--- config.mk ---
export PLATFORM = asap7
export DESIGN_NAME = ex_branch_resolve
export DESIGN_NICKNAME = d
export VERILOG_FILES = /design/src/rtl/ex_branch_resolve.sv
export SDC_FILE = /design/constraint.sdc
export NUM_CORES = 1
export LEC_CHECK = 0
export BUFFER_PORTS_ARGS = -buffer_cell BUFx4_ASAP7_75t_R
export CORE_UTILIZATION = 50
export CORNER = WC
export DETAILED_ROUTE_END_ITERATION = 6
export GPL_ROUTABILITY_DRIVEN = 0
export PLACE_DENSITY = 0.68
export SYNTH_ARGS = -nofsm -noshare
export SYNTH_HDL_FRONTEND = slang
export SYNTH_SLANG_ARGS = --single-unit
--- constraint.sdc ---
# times in ps, capacitances in fF
create_clock -name clk -period 1170 [get_ports clk]
set_input_delay 175.5 -clock clk [delete_from_list [all_inputs] [get_ports clk]]
set_output_delay 175.5 -clock clk [all_outputs]
set_load 3 [all_outputs]
--- src/rtl/ex_branch_resolve.sv ---
// Conditional-branch stash between IF and EX: records predictions, trains the predictor on
// resolution and redirects fetch on a mispredict. Optional statistics: EX_BRANCH_STATS_EN.
module ex_branch_resolve #(
  parameter int DEPTH = 4,
  parameter int PTR_W = 2
) (
  input  logic        clk,
  input  logic        reset,
  input  logic        if_branch_valid,
  input  logic [31:0] if_branch_pc,
  input  logic        if_prediction_take,
  input  logic [31:0] if_pc_alt,
  input  logic        ex_branch_valid,
  input  logic        ex_branch_take,
  input  logic        pipe_flush,
  output logic        pc_jmp_feedback,
  output logic        pc_jmp_take,
  output logic [31:0] pc_stash_base,
  output logic        pc_redirect,
  output logic [31:0] pc_redirect_target,
  output logic        stash_full,
  output logic        stash_err,
  output logic [31:0] stat_resolved,
  output logic [31:0] stat_mispredict
);

  // Entry layout: {pc[64:33], prediction[32], alt[31:0]}
  logic [64:0]      r_mem [DEPTH];
  logic [PTR_W-1:0] r_wr_ptr;
  logic [PTR_W-1:0] r_rd_ptr;
  logic [PTR_W:0]   r_count;
  logic             r_feedback;
  logic             r_take;
  logic [31:0]      r_base;
  logic             r_redirect;
  logic [31:0]      r_target;
  logic             r_err;

  logic [64:0] w_head;
  logic        w_full;
  logic        w_empty;
  logic        w_pop;
  logic        w_push;
  logic        w_mis;
  logic        w_discard;
  logic        w_err;

  assign w_head    = r_mem[r_rd_ptr];
  assign w_full    = (r_count == (PTR_W+1)'(DEPTH));
  assign w_empty   = (r_count == '0);
  assign w_pop     = ex_branch_valid && !w_empty;
  // A pop frees the head slot in the same cycle, so a push is accepted even when full.
  assign w_push    = if_branch_valid && (!w_full || w_pop);
  assign w_mis     = w_pop && (ex_branch_take != w_head[32]);
  assign w_discard = w_mis || pipe_flush;
  assign w_err     = (if_branch_valid && w_full && !w_pop) || (ex_branch_valid && w_empty);

  always_ff @(posedge clk) begin
    if (w_push && !w_discard) begin
      r_mem[r_wr_ptr] <= {if_branch_pc, if_prediction_take, if_pc_alt};
    end
  end

  always_ff @(posedge clk) begin
    if (reset) begin
      r_wr_ptr   <= '0;
      r_rd_ptr   <= '0;
      r_count    <= '0;
      r_feedback <= 1'b0;
      r_take     <= 1'b0;
      r_base     <= 32'h0;
      r_redirect <= 1'b0;
      r_target   <= 32'h0;
      r_err      <= 1'b0;
    end else begin
      if (w_discard) begin
        r_rd_ptr <= r_wr_ptr;
        r_count  <= '0;
      end else begin
        if (w_push) r_wr_ptr <= r_wr_ptr + PTR_W'(1);
        if (w_pop)  r_rd_ptr <= r_rd_ptr + PTR_W'(1);
        r_count <= r_count + (PTR_W+1)'(w_push) - (PTR_W+1)'(w_pop);
      end
      r_feedback <= w_pop;
      r_redirect <= w_mis;
      if (w_pop) begin
        r_take <= ex_branch_take;
        r_base <= w_head[64:33];
      end
      if (w_mis) r_target <= w_head[31:0];
      if (w_err) r_err <= 1'b1;
    end
  end

  assign pc_jmp_feedback    = r_feedback;
  assign pc_jmp_take        = r_take;
  assign pc_stash_base      = r_base;
  assign pc_redirect        = r_redirect;
  assign pc_redirect_target = r_target;
  assign stash_full         = w_full;
  assign stash_err          = r_err;

`ifdef EX_BRANCH_STATS_EN
  logic [31:0] r_stat_resolved;
  logic [31:0] r_stat_mispredict;

  always_ff @(posedge clk) begin
    if (reset) begin
      r_stat_resolved   <= 32'h0;
      r_stat_mispredict <= 32'h0;
    end else begin
      if (w_pop) r_stat_resolved   <= r_stat_resolved + 32'd1;
      if (w_mis) r_stat_mispredict <= r_stat_mispredict + 32'd1;
    end
  end

  assign stat_resolved   = r_stat_resolved;
  assign stat_mispredict = r_stat_mispredict;
`else
  assign stat_resolved   = 32'h0;
  assign stat_mispredict = 32'h0;
`endif

endmodule

==> results of run 1 <==
==> stage by stage <==
step                      hold WS (ps)  power (uW)  setup WS, ps
after global routing              68.9         761           261
after detailed placement          96.3         543           321
final                             74.8         740           296
after CTS                         70.6         742           316
after global placement            96.3         541           326
after floorplan                   94.6         527           666
==> state kept, by name, indices dropped and copies added, names as in the netlist, named ones only <==
name,count
r_mem,260
pc_redirect_target,32
pc_stash_base,32
r_count,3
r_rd_ptr,2
r_wr_ptr,2
pc_jmp_feedback,1
pc_jmp_take,1
pc_redirect,1
stash_err,1
==> worst max-delay path: stages (launching register included) <==
cell and delay [ps]:
DFFHQNx3 195, AND2x2 69, AO21x1 41, NAND3x1 42
AO31x2 73, BUFx5 121, BUFx5 141, AND3x1 73
AO21x1 26
==> where the power goes <==
| part | switching (uW) | internal, uW |
|---|---|---|
| sequential | 26.2 | 351 |
| clock | 93.2 | 112 |
| combinational | 70.5 | 83.6 |
| total | 190 | 547 |
==> routing by layer <==
| layer | track usage, % | vias to the layer above | routed length [um] |
|---|---|---|---|
| M1 | - | 6105 | - |
| M2 | 24.9 | 8324 | 1920 |
| M3 | 19.5 | 910 | 2180 |
| M4 | 1.78 | 153 | 438 |
| M5 | 2.02 | 0 | 138 |
| M6 | 0 | 0 | 0 |
| M7 | 0 | - | 0 |
==> synth_stat cells, drive strengths merged <==
master and count:
AND2 8, AND3 301, AND4 3, AO21 265, AO31 1, AOI21 1, AOI211 1, BUF 248
DFFHQN 337, FA 1, INV 339, NAND2 169, NAND3 2, NOR2 4, OA21 4, OA211 163
OA31 1, OAI21 2, OR2 2, OR3 67, OR4 1, TIELO 1, XNOR2 3, XOR2 1
==> layout make-up <==
type                            count  area, um^2  area share (%)
Tap cell                          158        4.61            1.92
Multi-Input combinational cell   1000        94.3            39.4
Inverter                          339        14.9            6.22
Clock buffer                       34        8.14            3.40
Timing Repair Buffer              158        16.2            6.77
Tie cell                           64        2.80            1.17
Sequential cell                   337        98.3            41.1
Clock inverter                      2       0.190          0.0792
==> cells by family after synthesis <==
family / synth area share (%)
buffers and inverters: 16.5
and+or+nand+nor: 21.5
AOI/OAI and AO/OA: 19.0
DFF: 42.6
xor gates and xnor gates: 0.278
adders and majority gates: 0.0885
other: 0.0190
==> worst max path at each step <==
| stage | startpoint | end | slack [ps] | cells after the start |
|---|---|---|---|---|
| detailed placement | flop | r_mem[3][18]$_DFFE_PP_ | 321 | 8 |
| global route | flop | r_mem[1][5]$_DFFE_PP_ | 261 | 8 |
| floorplan | ex_branch_valid | r_count[2]$_SDFF_PP0_ | 666 | 8 |
| global placement | flop | r_mem[2][19]$_DFFE_PP_ | 326 | 8 |
| CTS | flop | r_mem[1][9]$_DFFE_PP_ | 316 | 8 |
| finish | flop | r_mem[3][6]$_DFFE_PP_ | 296 | 8 |
==> impl_metrics.xml, run 1 <==
<?xml version="1.0" encoding="UTF-8"?>
<metrics>
  <group name="route">
    <metric name="totalWireLength" unit="um">4680</metric>
    <metric name="dr_total_vias" unit="">15500</metric>
    <metric name="first_iter_violations" unit="">396</metric>
    <metric name="ant_nets" unit="">0</metric>
    <metric name="post_drt_wl_per_cell" unit="um">2.23</metric>
    <metric name="drt_drc_violations_left" unit="">0</metric>
    <metric name="viasPerCell" unit="">7.41</metric>
    <metric name="detailedRoute.firstPassIterationCount" unit="">4</metric>
  </group>
  <group name="min_path">
    <metric name="hold_end" unit="">stash_err$_SDFFE_PP0P_</metric>
    <metric name="holdCritStartpoint" unit="">reset</metric>
    <metric name="hold_path_class" unit="">primary input to flop</metric>
    <metric name="hold-path-cell-count" unit="">2</metric>
  </group>
  <group name="sta">
    <metric name="relSlewSlack" unit="%">12.0</metric>
    <metric name="maxClockFrequency" unit="GHz">1.14</metric>
    <metric name="drv_slew" unit="">0</metric>
    <metric name="hold_viol" unit="">0</metric>
    <metric name="grt_setup_unrepaired" unit="">false</metric>
    <metric name="timing_worst_slew_pin_value" unit="ps">282</metric>
    <metric name="final-setup-viol-count" unit="">0</metric>
    <metric name="final_min_period_over_clock_period" unit="%">74.7</metric>
    <metric name="min_period" unit="ps">874</metric>
    <metric name="setup_tns" unit="ps">0</metric>
    <metric name="clock_skew" unit="ps">12.8</metric>
  </group>
  <group name="layout">
    <metric name="finish.net_count" unit="">1992</metric>
    <metric name="layout.cells.most_common" unit="">INVx1</metric>
    <metric name="final_core_util" unit="%">52.4</metric>
    <metric name="area_delta_synth_final" unit="%">3.76</metric>
    <metric name="antenna_cells_inserted" unit="">0</metric>
    <metric name="filler_cell_count" unit="">2426</metric>
    <metric name="fin_area" unit="um^2">239</metric>
    <metric name="most_used_cells_in_the_layout_excluding_fill_and_tap_cells" unit="">INVx1 (337), DFFHQNx1 (335), AND3x1 (268)</metric>
    <metric name="instances_no_fill" unit="">2092</metric>
    <metric name="layout-drive-gt1-share" unit="%">22.3</metric>
  </group>
  <group name="yosys">
    <metric name="synth.cell_area" unit="um^2">231</metric>
    <metric name="netlist_instances" unit="">1925</metric>
    <metric name="netlist_top_cells_area" unit="">DFFHQNx1 (43%), AND3x1 (10%), AO21x1 (9.5%), OA211x2 (8.2%), INVx1 (6.4%)</metric>
    <metric name="synth_largest_area_cell" unit="">DFFHQNx1</metric>
    <metric name="synth-seq-cells" unit="">337</metric>
    <metric name="synth_top_area_share" unit="%">42.6</metric>
    <metric name="synth_area_per_cell" unit="um^2">0.120</metric>
    <metric name="synth-seq-area-share" unit="%">42.6</metric>
    <metric name="yosysUniqueCellTypes" unit="">31</metric>
    <metric name="synthesis.yosys.warnings" unit="">1</metric>
  </group>
  <group name="placement">
    <metric name="detailedPlacementHpwl" unit="um">2690</metric>
    <metric name="placedCellCount" unit="">2056</metric>
    <metric name="detailed_place.area" unit="um^2">231</metric>
    <metric name="port_buf_inserts" unit="">139</metric>
  </group>
  <group name="grt">
    <metric name="gr-total-overflow" unit="">0</metric>
    <metric name="vias_in_the_first_global_route" unit="">13900</metric>
    <metric name="grt_pass1_wl" unit="um">7240</metric>
    <metric name="grt_max_degree" unit="">105</metric>
    <metric name="grt_usage" unit="%">9.86</metric>
  </group>
  <group name="worst_setup_path">
    <metric name="worstPathRequired" unit="ps">1271</metric>
    <metric name="crit_fanout" unit="">98</metric>
    <metric name="critical_path_class" unit="">flop to flop</metric>
    <metric name="rr_endpoint" unit="">r_mem[3][6]$_DFFE_PP_</metric>
    <metric name="cp-start-kind" unit="">flop</metric>
    <metric name="worstSetupEndpointType" unit="">flop</metric>
    <metric name="worst-endpoint-arrival" unit="ps">976</metric>
    <metric name="timing.reg2reg.worst_path_depth" unit="">8</metric>
    <metric name="worst-r2r-setup-slack" unit="ps">296</metric>
  </group>
  <group name="die">
    <metric name="die_area" unit="um^2">551</metric>
    <metric name="io-pin-count" unit="">204</metric>
    <metric name="core_region_area" unit="um^2">457</metric>
    <metric name="die_h" unit="um">23.5</metric>
    <metric name="initial_core_util" unit="%">50.5</metric>
    <metric name="die_w" unit="um">23.5</metric>
    <metric name="placement_rows" unit="">79</metric>
  </group>
  <group name="cts">
    <metric name="clock_insertion_delay_at_the_later_pin_of_the_skew_report" unit="ps">129</metric>
    <metric name="cts_repair_resize_count" unit="">0</metric>
    <metric name="holdBufCountCts" unit="">0</metric>
    <metric name="cts.repair_timing.setup_buffer_count" unit="">0</metric>
    <metric name="cts.path.max_buffers" unit="">3</metric>
    <metric name="numClockSinks" unit="">337</metric>
    <metric name="worst_setup_hold_path_clk_slew" unit="ps">23</metric>
    <metric name="tritoncts.num_buffers" unit="">20</metric>
    <metric name="clk_root_buffer_cell" unit="">BUFx8</metric>
    <metric name="cts_max_level" unit="">1</metric>
    <metric name="clock_tree_from_tritoncts" unit="">built</metric>
  </group>
  <group name="power_and_ir_drop">
    <metric name="power.leakage" unit="uW">3.10</metric>
    <metric name="peakVddDrop" unit="mV">1.19</metric>
    <metric name="pwr_density_cell" unit="mW/mm^2">3090</metric>
  </group>
  <group name="run">
    <metric name="cap_violations" unit="">0</metric>
  </group>
  <group name="status">
    <metric name="run_status" unit="">complete, no violations</metric>
  </group>
</metrics>
(Power assumes the default switching activity.)
==> run 2, diff against run 1 <==
PLACE_DENSITY = 0.7   (was 0.68)
clock period = 740 ps   (was 1170 ps; I/O delays follow)
==> run 2 against run 1 <==
Clock power grew 65%; final cell count up 0.43%; global-route usage hardly changed; fmax up 33%; critical path type unchanged; largest cell class unchanged.
==> impl_metrics.xml, run 2 (same netlist as run 1, synthesis figures left out) <==
<?xml version="1.0" encoding="UTF-8"?>
<metrics>
  <group name="status">
    <metric name="run_status" unit="">complete, no violations</metric>
  </group>
  <group name="cts">
    <metric name="cts_repair_resize_count" unit="">0</metric>
    <metric name="clock_tree_from_tritoncts" unit="">built</metric>
    <metric name="numClockSinks" unit="">337</metric>
    <metric name="holdBufCountCts" unit="">0</metric>
    <metric name="tritoncts.num_buffers" unit="">20</metric>
    <metric name="cts.repair_timing.setup_buffer_count" unit="">0</metric>
    <metric name="clk_root_buffer_cell" unit="">BUFx8</metric>
    <metric name="cts.path.max_buffers" unit="">3</metric>
    <metric name="worst_setup_hold_path_clk_slew" unit="ps">23</metric>
    <metric name="clock_insertion_delay_at_the_later_pin_of_the_skew_report" unit="ps">130</metric>
    <metric name="cts_max_level" unit="">1</metric>
  </group>
  <group name="placement">
    <metric name="detailed_place.area" unit="um^2">232</metric>
    <metric name="placedCellCount" unit="">2066</metric>
    <metric name="port_buf_inserts" unit="">139</metric>
    <metric name="detailedPlacementHpwl" unit="um">2720</metric>
  </group>
  <group name="route">
    <metric name="viasPerCell" unit="">7.31</metric>
    <metric name="post_drt_wl_per_cell" unit="um">2.22</metric>
    <metric name="dr_total_vias" unit="">15400</metric>
    <metric name="totalWireLength" unit="um">4670</metric>
    <metric name="first_iter_violations" unit="">449</metric>
    <metric name="drt_drc_violations_left" unit="">0</metric>
    <metric name="ant_nets" unit="">0</metric>
    <metric name="detailedRoute.firstPassIterationCount" unit="">4</metric>
  </group>
  <group name="sta">
    <metric name="worst_hold_slack" unit="ps">10.2</metric>
    <metric name="timing_worst_slew_pin_value" unit="ps">291</metric>
    <metric name="min_period" unit="ps">659</metric>
    <metric name="relSlewSlack" unit="%">9.02</metric>
    <metric name="grt_setup_unrepaired" unit="">false</metric>
    <metric name="drv_slew" unit="">0</metric>
    <metric name="final-setup-viol-count" unit="">0</metric>
    <metric name="clock_skew" unit="ps">12.8</metric>
    <metric name="setup_tns" unit="ps">0</metric>
    <metric name="hold_viol" unit="">0</metric>
    <metric name="final_min_period_over_clock_period" unit="%">89.0</metric>
    <metric name="maxClockFrequency" unit="GHz">1.52</metric>
  </group>
  <group name="worst_setup_path">
    <metric name="critical_path_class" unit="">flop to flop</metric>
    <metric name="worst-endpoint-arrival" unit="ps">760</metric>
    <metric name="cp_num_buf_inv" unit="">3</metric>
    <metric name="crit_chain" unit="">INVx3 &gt; AND2x2 &gt; AOI21x1 &gt; AO31x2 &gt; BUFx2 &gt; BUFx6f &gt; OR3x1 &gt; AND3x2</metric>
    <metric name="timing.reg2reg.worst_path_depth" unit="">8</metric>
    <metric name="worstPathRequired" unit="ps">841</metric>
    <metric name="rr_endpoint" unit="">pc_redirect_target[12]$_SDFFE_PP0P_</metric>
    <metric name="cp_slowest_cell" unit="">DFFHQNx2</metric>
    <metric name="crit_fanout" unit="">71</metric>
    <metric name="worst-r2r-setup-slack" unit="ps">81</metric>
    <metric name="cp-start-kind" unit="">flop</metric>
    <metric name="max_stage_delay" unit="ps">129</metric>
    <metric name="worstSetupEndpointType" unit="">flop</metric>
    <metric name="critPathTopFamily" unit="">buffers and inverters</metric>
  </group>
  <group name="min_path">
    <metric name="hold_end" unit="">stash_err$_SDFFE_PP0P_</metric>
    <metric name="holdCritStartpoint" unit="">reset</metric>
    <metric name="hold-path-cell-count" unit="">2</metric>
    <metric name="hold_path_class" unit="">primary input to flop</metric>
  </group>
  <group name="layout">
    <metric name="final_core_util" unit="%">52.7</metric>
    <metric name="finish.net_count" unit="">2002</metric>
    <metric name="largest_register_ff_count" unit="">260</metric>
    <metric name="instances_no_fill" unit="">2101</metric>
    <metric name="multi_input_gate_area_in_the_final_layout" unit="um^2">94.3</metric>
    <metric name="fin_area" unit="um^2">241</metric>
    <metric name="regMostFlops" unit="">r_mem</metric>
    <metric name="filler_cell_count" unit="">2441</metric>
    <metric name="layout-drive-gt1-share" unit="%">22.7</metric>
    <metric name="layout.cells.most_common" unit="">INVx1</metric>
    <metric name="area_delta_synth_final" unit="%">4.44</metric>
    <metric name="antenna_cells_inserted" unit="">0</metric>
    <metric name="register_area" unit="um^2">98.3</metric>
    <metric name="most_used_cells_in_the_layout_excluding_fill_and_tap_cells" unit="">INVx1 (337), DFFHQNx1 (335), AND3x1 (268)</metric>
  </group>
  <group name="power_and_ir_drop">
    <metric name="peakVddDrop" unit="mV">2.58</metric>
    <metric name="pwr_density_cell" unit="mW/mm^2">4920</metric>
    <metric name="power.leakage" unit="uW">3.14</metric>
  </group>
  <group name="grt">
    <metric name="grt_pass1_wl" unit="um">7250</metric>
    <metric name="grt_usage" unit="%">9.91</metric>
    <metric name="gr-total-overflow" unit="">0</metric>
    <metric name="grt_max_degree" unit="">114</metric>
    <metric name="vias_in_the_first_global_route" unit="">14000</metric>
  </group>
  <group name="die">
    <metric name="die_w" unit="um">23.5</metric>
    <metric name="initial_core_util" unit="%">50.5</metric>
    <metric name="core_region_area" unit="um^2">457</metric>
    <metric name="placement_rows" unit="">79</metric>
    <metric name="die_area" unit="um^2">551</metric>
    <metric name="die_h" unit="um">23.5</metric>
    <metric name="io-pin-count" unit="">204</metric>
  </group>
  <group name="run">
    <metric name="cap_violations" unit="">0</metric>
  </group>
</metrics>
[run 2: changes by cell type in the layout (fill, tap and decap cells not counted)]
cell | before | now
INVx3 | 3 | 6
DFFHQNx2 | 0 | 1
BUFx6f | 2 | 9
BUFx3 | 3 | 5
BUFx5 | 10 | 5
BUFx4f | 6 | 4
INVx6 | 1 | 0
DFFHQNx3 | 2 | 1
BUFx24 | 1 | 3
BUFx2 | 8 | 11
[run 2: through the flow]
stage / setup slack, ps / power [uW]
2_1_floorplan: 269 / 831
3_3_place_gp: 106 / 854
3_5_place_dp: 97.1 / 857
4_1_cts: 89.3 / 1190
5_1_grt: 59.6 / 1220
6_report: 81.4 / 1180
[run 2: area by class of cell]
class | instances | area share (%)
Clock buffer | 31 | 3.55
Timing Repair Buffer | 168 | 7.16
Sequential cell | 337 | 40.8
Multi-Input combinational cell | 1000 | 39.1
Tie cell | 64 | 1.16
Tap cell | 158 | 1.91
Clock inverter | 4 | 0.121
Inverter | 339 | 6.18
[run 2: layer usage]
metal | vias up | wire, um | share of wire, % | track usage [%]
M4 | 164 | 512 | 11 | 2.50
M6 | 0 | 0 | 0 | 0
M2 | 8149 | 1820 | 39 | 23.8
M7 | - | 0 | 0 | 0
M1 | 6124 | - | - | -
M5 | 0 | 129 | 2.8 | 1.79
M3 | 914 | 2210 | 47 | 20.2
[run 2: worst max path at each step]
stage,from,endpoint,slack (ps),depth (start not counted)
2_1_floorplan,r_count[0]$_SDFF_PP0_,r_count[2]$_SDFF_PP0_,269,9
6_report,flop,pc_redirect_target[12]$_SDFFE_PP0P_,81,8
3_5_place_dp,flop,pc_redirect_target[12]$_SDFFE_PP0P_,97,8
5_1_grt,flop,r_mem[1][16]$_DFFE_PP_,60,7
4_1_cts,flop,pc_redirect_target[12]$_SDFFE_PP0P_,89,8
3_3_place_gp,flop,pc_redirect_target[16]$_SDFFE_PP0P_,106,7
[run 2: worst reg2reg max path, delay by kind of cell (launching register included)]
family,cells,stage delay [ps]
flops,1,129
buf+inv,3,220
simple gates,3,170
compound gates,2,113
[run 2: power by group]
| part | switching [uW] | internal, uW |
|---|---|---|
| combinational | 114 | 133 |
| clock | 148 | 192 |
| sequential | 39.2 | 556 |
| total | 301 | 881 |
==> run 3, diff against run 2 <==
MAX_ROUTING_LAYER = M5   (was unset)
==> run 3 against run 2 <==
Flip-flop and latch count unchanged; count of clock-buffer cells in the layout decreased by 3; first-iteration DRC count decreased by 11%; register-to-register slack about the same; worst setup slack about the same; largest cell class unchanged; highest routed layer unchanged.
==> impl_metrics.xml, run 3 (same netlist as run 1, synthesis figures left out) <==
<?xml version="1.0" encoding="UTF-8"?>
<metrics>
  <group name="status">
    <metric name="run_status" unit="">complete, no violations</metric>
  </group>
  <group name="die">
    <metric name="die_h" unit="um">23.5</metric>
    <metric name="io-pin-count" unit="">204</metric>
    <metric name="core_region_area" unit="um^2">457</metric>
    <metric name="placement_rows" unit="">79</metric>
    <metric name="die_w" unit="um">23.5</metric>
    <metric name="die_area" unit="um^2">551</metric>
    <metric name="initial_core_util" unit="%">50.5</metric>
  </group>
  <group name="grt">
    <metric name="groute.layer.m4.usage" unit="%">2.29</metric>
    <metric name="grt_usage" unit="%">13.0</metric>
    <metric name="grt_max_degree" unit="">89</metric>
    <metric name="m3_usage" unit="%">20.1</metric>
    <metric name="vias_in_the_first_global_route" unit="">14100</metric>
    <metric name="grt-busiest-layer" unit="">M2</metric>
    <metric name="grt_pass1_wl" unit="um">7270</metric>
    <metric name="use_m2" unit="%">24.3</metric>
    <metric name="gr-total-overflow" unit="">0</metric>
  </group>
  <group name="min_path">
    <metric name="holdCritStartpoint" unit="">reset</metric>
    <metric name="hold_path_class" unit="">primary input to flop</metric>
  </group>
  <group name="sta">
    <metric name="hold_viol" unit="">0</metric>
    <metric name="setup_tns" unit="ps">0</metric>
    <metric name="maxClockFrequency" unit="GHz">1.52</metric>
    <metric name="clock_skew" unit="ps">15.2</metric>
    <metric name="final_min_period_over_clock_period" unit="%">89.0</metric>
    <metric name="final-setup-viol-count" unit="">0</metric>
    <metric name="min_period" unit="ps">659</metric>
    <metric name="grt_setup_unrepaired" unit="">false</metric>
    <metric name="timing_worst_slew_pin_value" unit="ps">304</metric>
    <metric name="drv_slew" unit="">0</metric>
    <metric name="relSlewSlack" unit="%">5.04</metric>
  </group>
  <group name="cts">
    <metric name="cts.repair_timing.setup_buffer_count" unit="">0</metric>
    <metric name="numClockSinks" unit="">337</metric>
    <metric name="clock_tree_from_tritoncts" unit="">built</metric>
    <metric name="clock_insertion_delay_at_the_later_pin_of_the_skew_report" unit="ps">131</metric>
    <metric name="worst_setup_hold_path_clk_slew" unit="ps">25</metric>
    <metric name="holdBufCountCts" unit="">0</metric>
    <metric name="cts_repair_resize_count" unit="">0</metric>
    <metric name="tritoncts.num_buffers" unit="">19</metric>
    <metric name="clk_root_buffer_cell" unit="">BUFx8</metric>
    <metric name="cts_max_level" unit="">1</metric>
    <metric name="cts.path.max_buffers" unit="">3</metric>
  </group>
  <group name="route">
    <metric name="wl_m3" unit="um">2210</metric>
    <metric name="m4_wire_len" unit="um">488</metric>
    <metric name="ant_nets" unit="">0</metric>
    <metric name="dr_total_vias" unit="">15600</metric>
    <metric name="post_drt_wl_per_cell" unit="um">2.24</metric>
    <metric name="detailedRoute.firstPassIterationCount" unit="">4</metric>
    <metric name="drt_drc_violations_left" unit="">0</metric>
    <metric name="viasPerCell" unit="">7.41</metric>
    <metric name="totalWireLength" unit="um">4710</metric>
    <metric name="route.layer.m2.wl" unit="um">1890</metric>
    <metric name="first_iter_violations" unit="">399</metric>
  </group>
  <group name="worst_setup_path">
    <metric name="cp_num_buf_inv" unit="">3</metric>
    <metric name="critPathTopFamily" unit="">buffers and inverters</metric>
    <metric name="worstSetupEndpointType" unit="">flop</metric>
    <metric name="max_stage_delay" unit="ps">95</metric>
    <metric name="worstPathRequired" unit="ps">847</metric>
    <metric name="most_frequent_cp_cell" unit="">BUFx6f</metric>
    <metric name="crit_fanout" unit="">66</metric>
    <metric name="crit_chain" unit="">BUFx6f &gt; OR2x2 &gt; AOI211x1 &gt; AOI21x1 &gt; AO31x2 &gt; BUFx3 &gt; BUFx6f &gt; OR3x1 &gt; AND3x2</metric>
    <metric name="worst-endpoint-arrival" unit="ps">765</metric>
    <metric name="cp-start-kind" unit="">flop</metric>
    <metric name="critical_path_class" unit="">flop to flop</metric>
    <metric name="cp_slowest_cell" unit="">DFFHQNx2</metric>
  </group>
  <group name="layout">
    <metric name="regMostFlops" unit="">r_mem</metric>
    <metric name="finish.net_count" unit="">2001</metric>
    <metric name="largest_register_ff_count" unit="">260</metric>
    <metric name="instances_no_fill" unit="">2099</metric>
    <metric name="layout-drive-gt1-share" unit="%">22.6</metric>
    <metric name="antenna_cells_inserted" unit="">0</metric>
    <metric name="area_delta_synth_final" unit="%">3.92</metric>
    <metric name="most_used_cells_in_the_layout_excluding_fill_and_tap_cells" unit="">INVx1 (337), DFFHQNx1 (335), AND3x1 (268)</metric>
    <metric name="layout.cells.most_common" unit="">INVx1</metric>
  </group>
  <group name="power_and_ir_drop">
    <metric name="power.sequential.fraction" unit="%">51.6</metric>
    <metric name="p_clk_share" unit="%">26.8</metric>
    <metric name="pwr_density_cell" unit="mW/mm^2">4810</metric>
    <metric name="power.leakage" unit="uW">3.11</metric>
    <metric name="power_frac_comb" unit="%">21.6</metric>
    <metric name="power_switching_share" unit="%">26.0</metric>
    <metric name="peakVddDrop" unit="mV">2.24</metric>
    <metric name="switching_power" unit="uW">300</metric>
    <metric name="internal-power" unit="uW">850</metric>
  </group>
  <group name="run">
    <metric name="cap_violations" unit="">0</metric>
  </group>
  <group name="placement">
    <metric name="placedCellCount" unit="">2066</metric>
    <metric name="detailedPlacementHpwl" unit="um">2660</metric>
    <metric name="port_buf_inserts" unit="">139</metric>
  </group>
</metrics>
## run 3: cell count changes in the layout (fill, tap and decap cells not counted), moves of 2 or more
cell / before / now
BUFx5: 5 / 8
BUFx16f: 18 / 16
BUFx24: 3 / 1
BUFx6f: 9 / 7
## run 3: layer usage
layer	vias to the layer above	part of all wire, %
M1	6121	-
M7	-	0
M2	8331	40
M5	0	2.6
M6	0	0
M4	161	10
M3	949	47
## run 3: final timing paths
kind / endpoint / slack (ps) / cells past startpoint
max: pc_redirect_target[13]$_SDFFE_PP0P_ / 81 / 9
min: stash_err$_SDFFE_PP0P_ / 7 / 2
max reg2reg: pc_redirect_target[13]$_SDFFE_PP0P_ / 81 / 9
min reg2reg: r_mem[2][40]$_DFFE_PP_ / 97 / 2
## run 3: power groups by stage
stage | combinational (uW) | sequential (uW) | clock, uW
after floorplan | 225 | 606 | 0
after global placement | 244 | 610 | 0
after detailed placement | 246 | 610 | 0
after CTS | 249 | 596 | 310
after global routing | 263 | 599 | 323
final | 249 | 596 | 309
## run 3: stage by stage
stage	hold slack (ps)	util, %	worst slack (ps)	cell area [um^2]	power (uW)
detailed placement	96.5	50.8	87.8	232	857
global route	2.05	52.4	58.7	240	1190
finish	6.67	52.4	81.4	240	1150
global placement	96.3	50.8	94.6	232	854
CTS	4.71	52.4	83.2	240	1150
floorplan	94.6	-	269	233	831
## run 3: area by class of cell
type	instances	area (um^2)
multi-input cells	1000	94.3
clock buffers	28	7.20
flip-flops and latches	337	98.3
clock inverters	5	0.467
inverters	339	14.9
well taps	158	4.61
fillers	2387	217
repair buffers	168	17.2
tie cells	64	2.80
## run 3: worst register-to-register path: cells and delay by family (launching register included)
family          cells  stage delay [ps]
compound gates      3              145
buf+inv             3              230
flops               1               95
simple gates        3              167
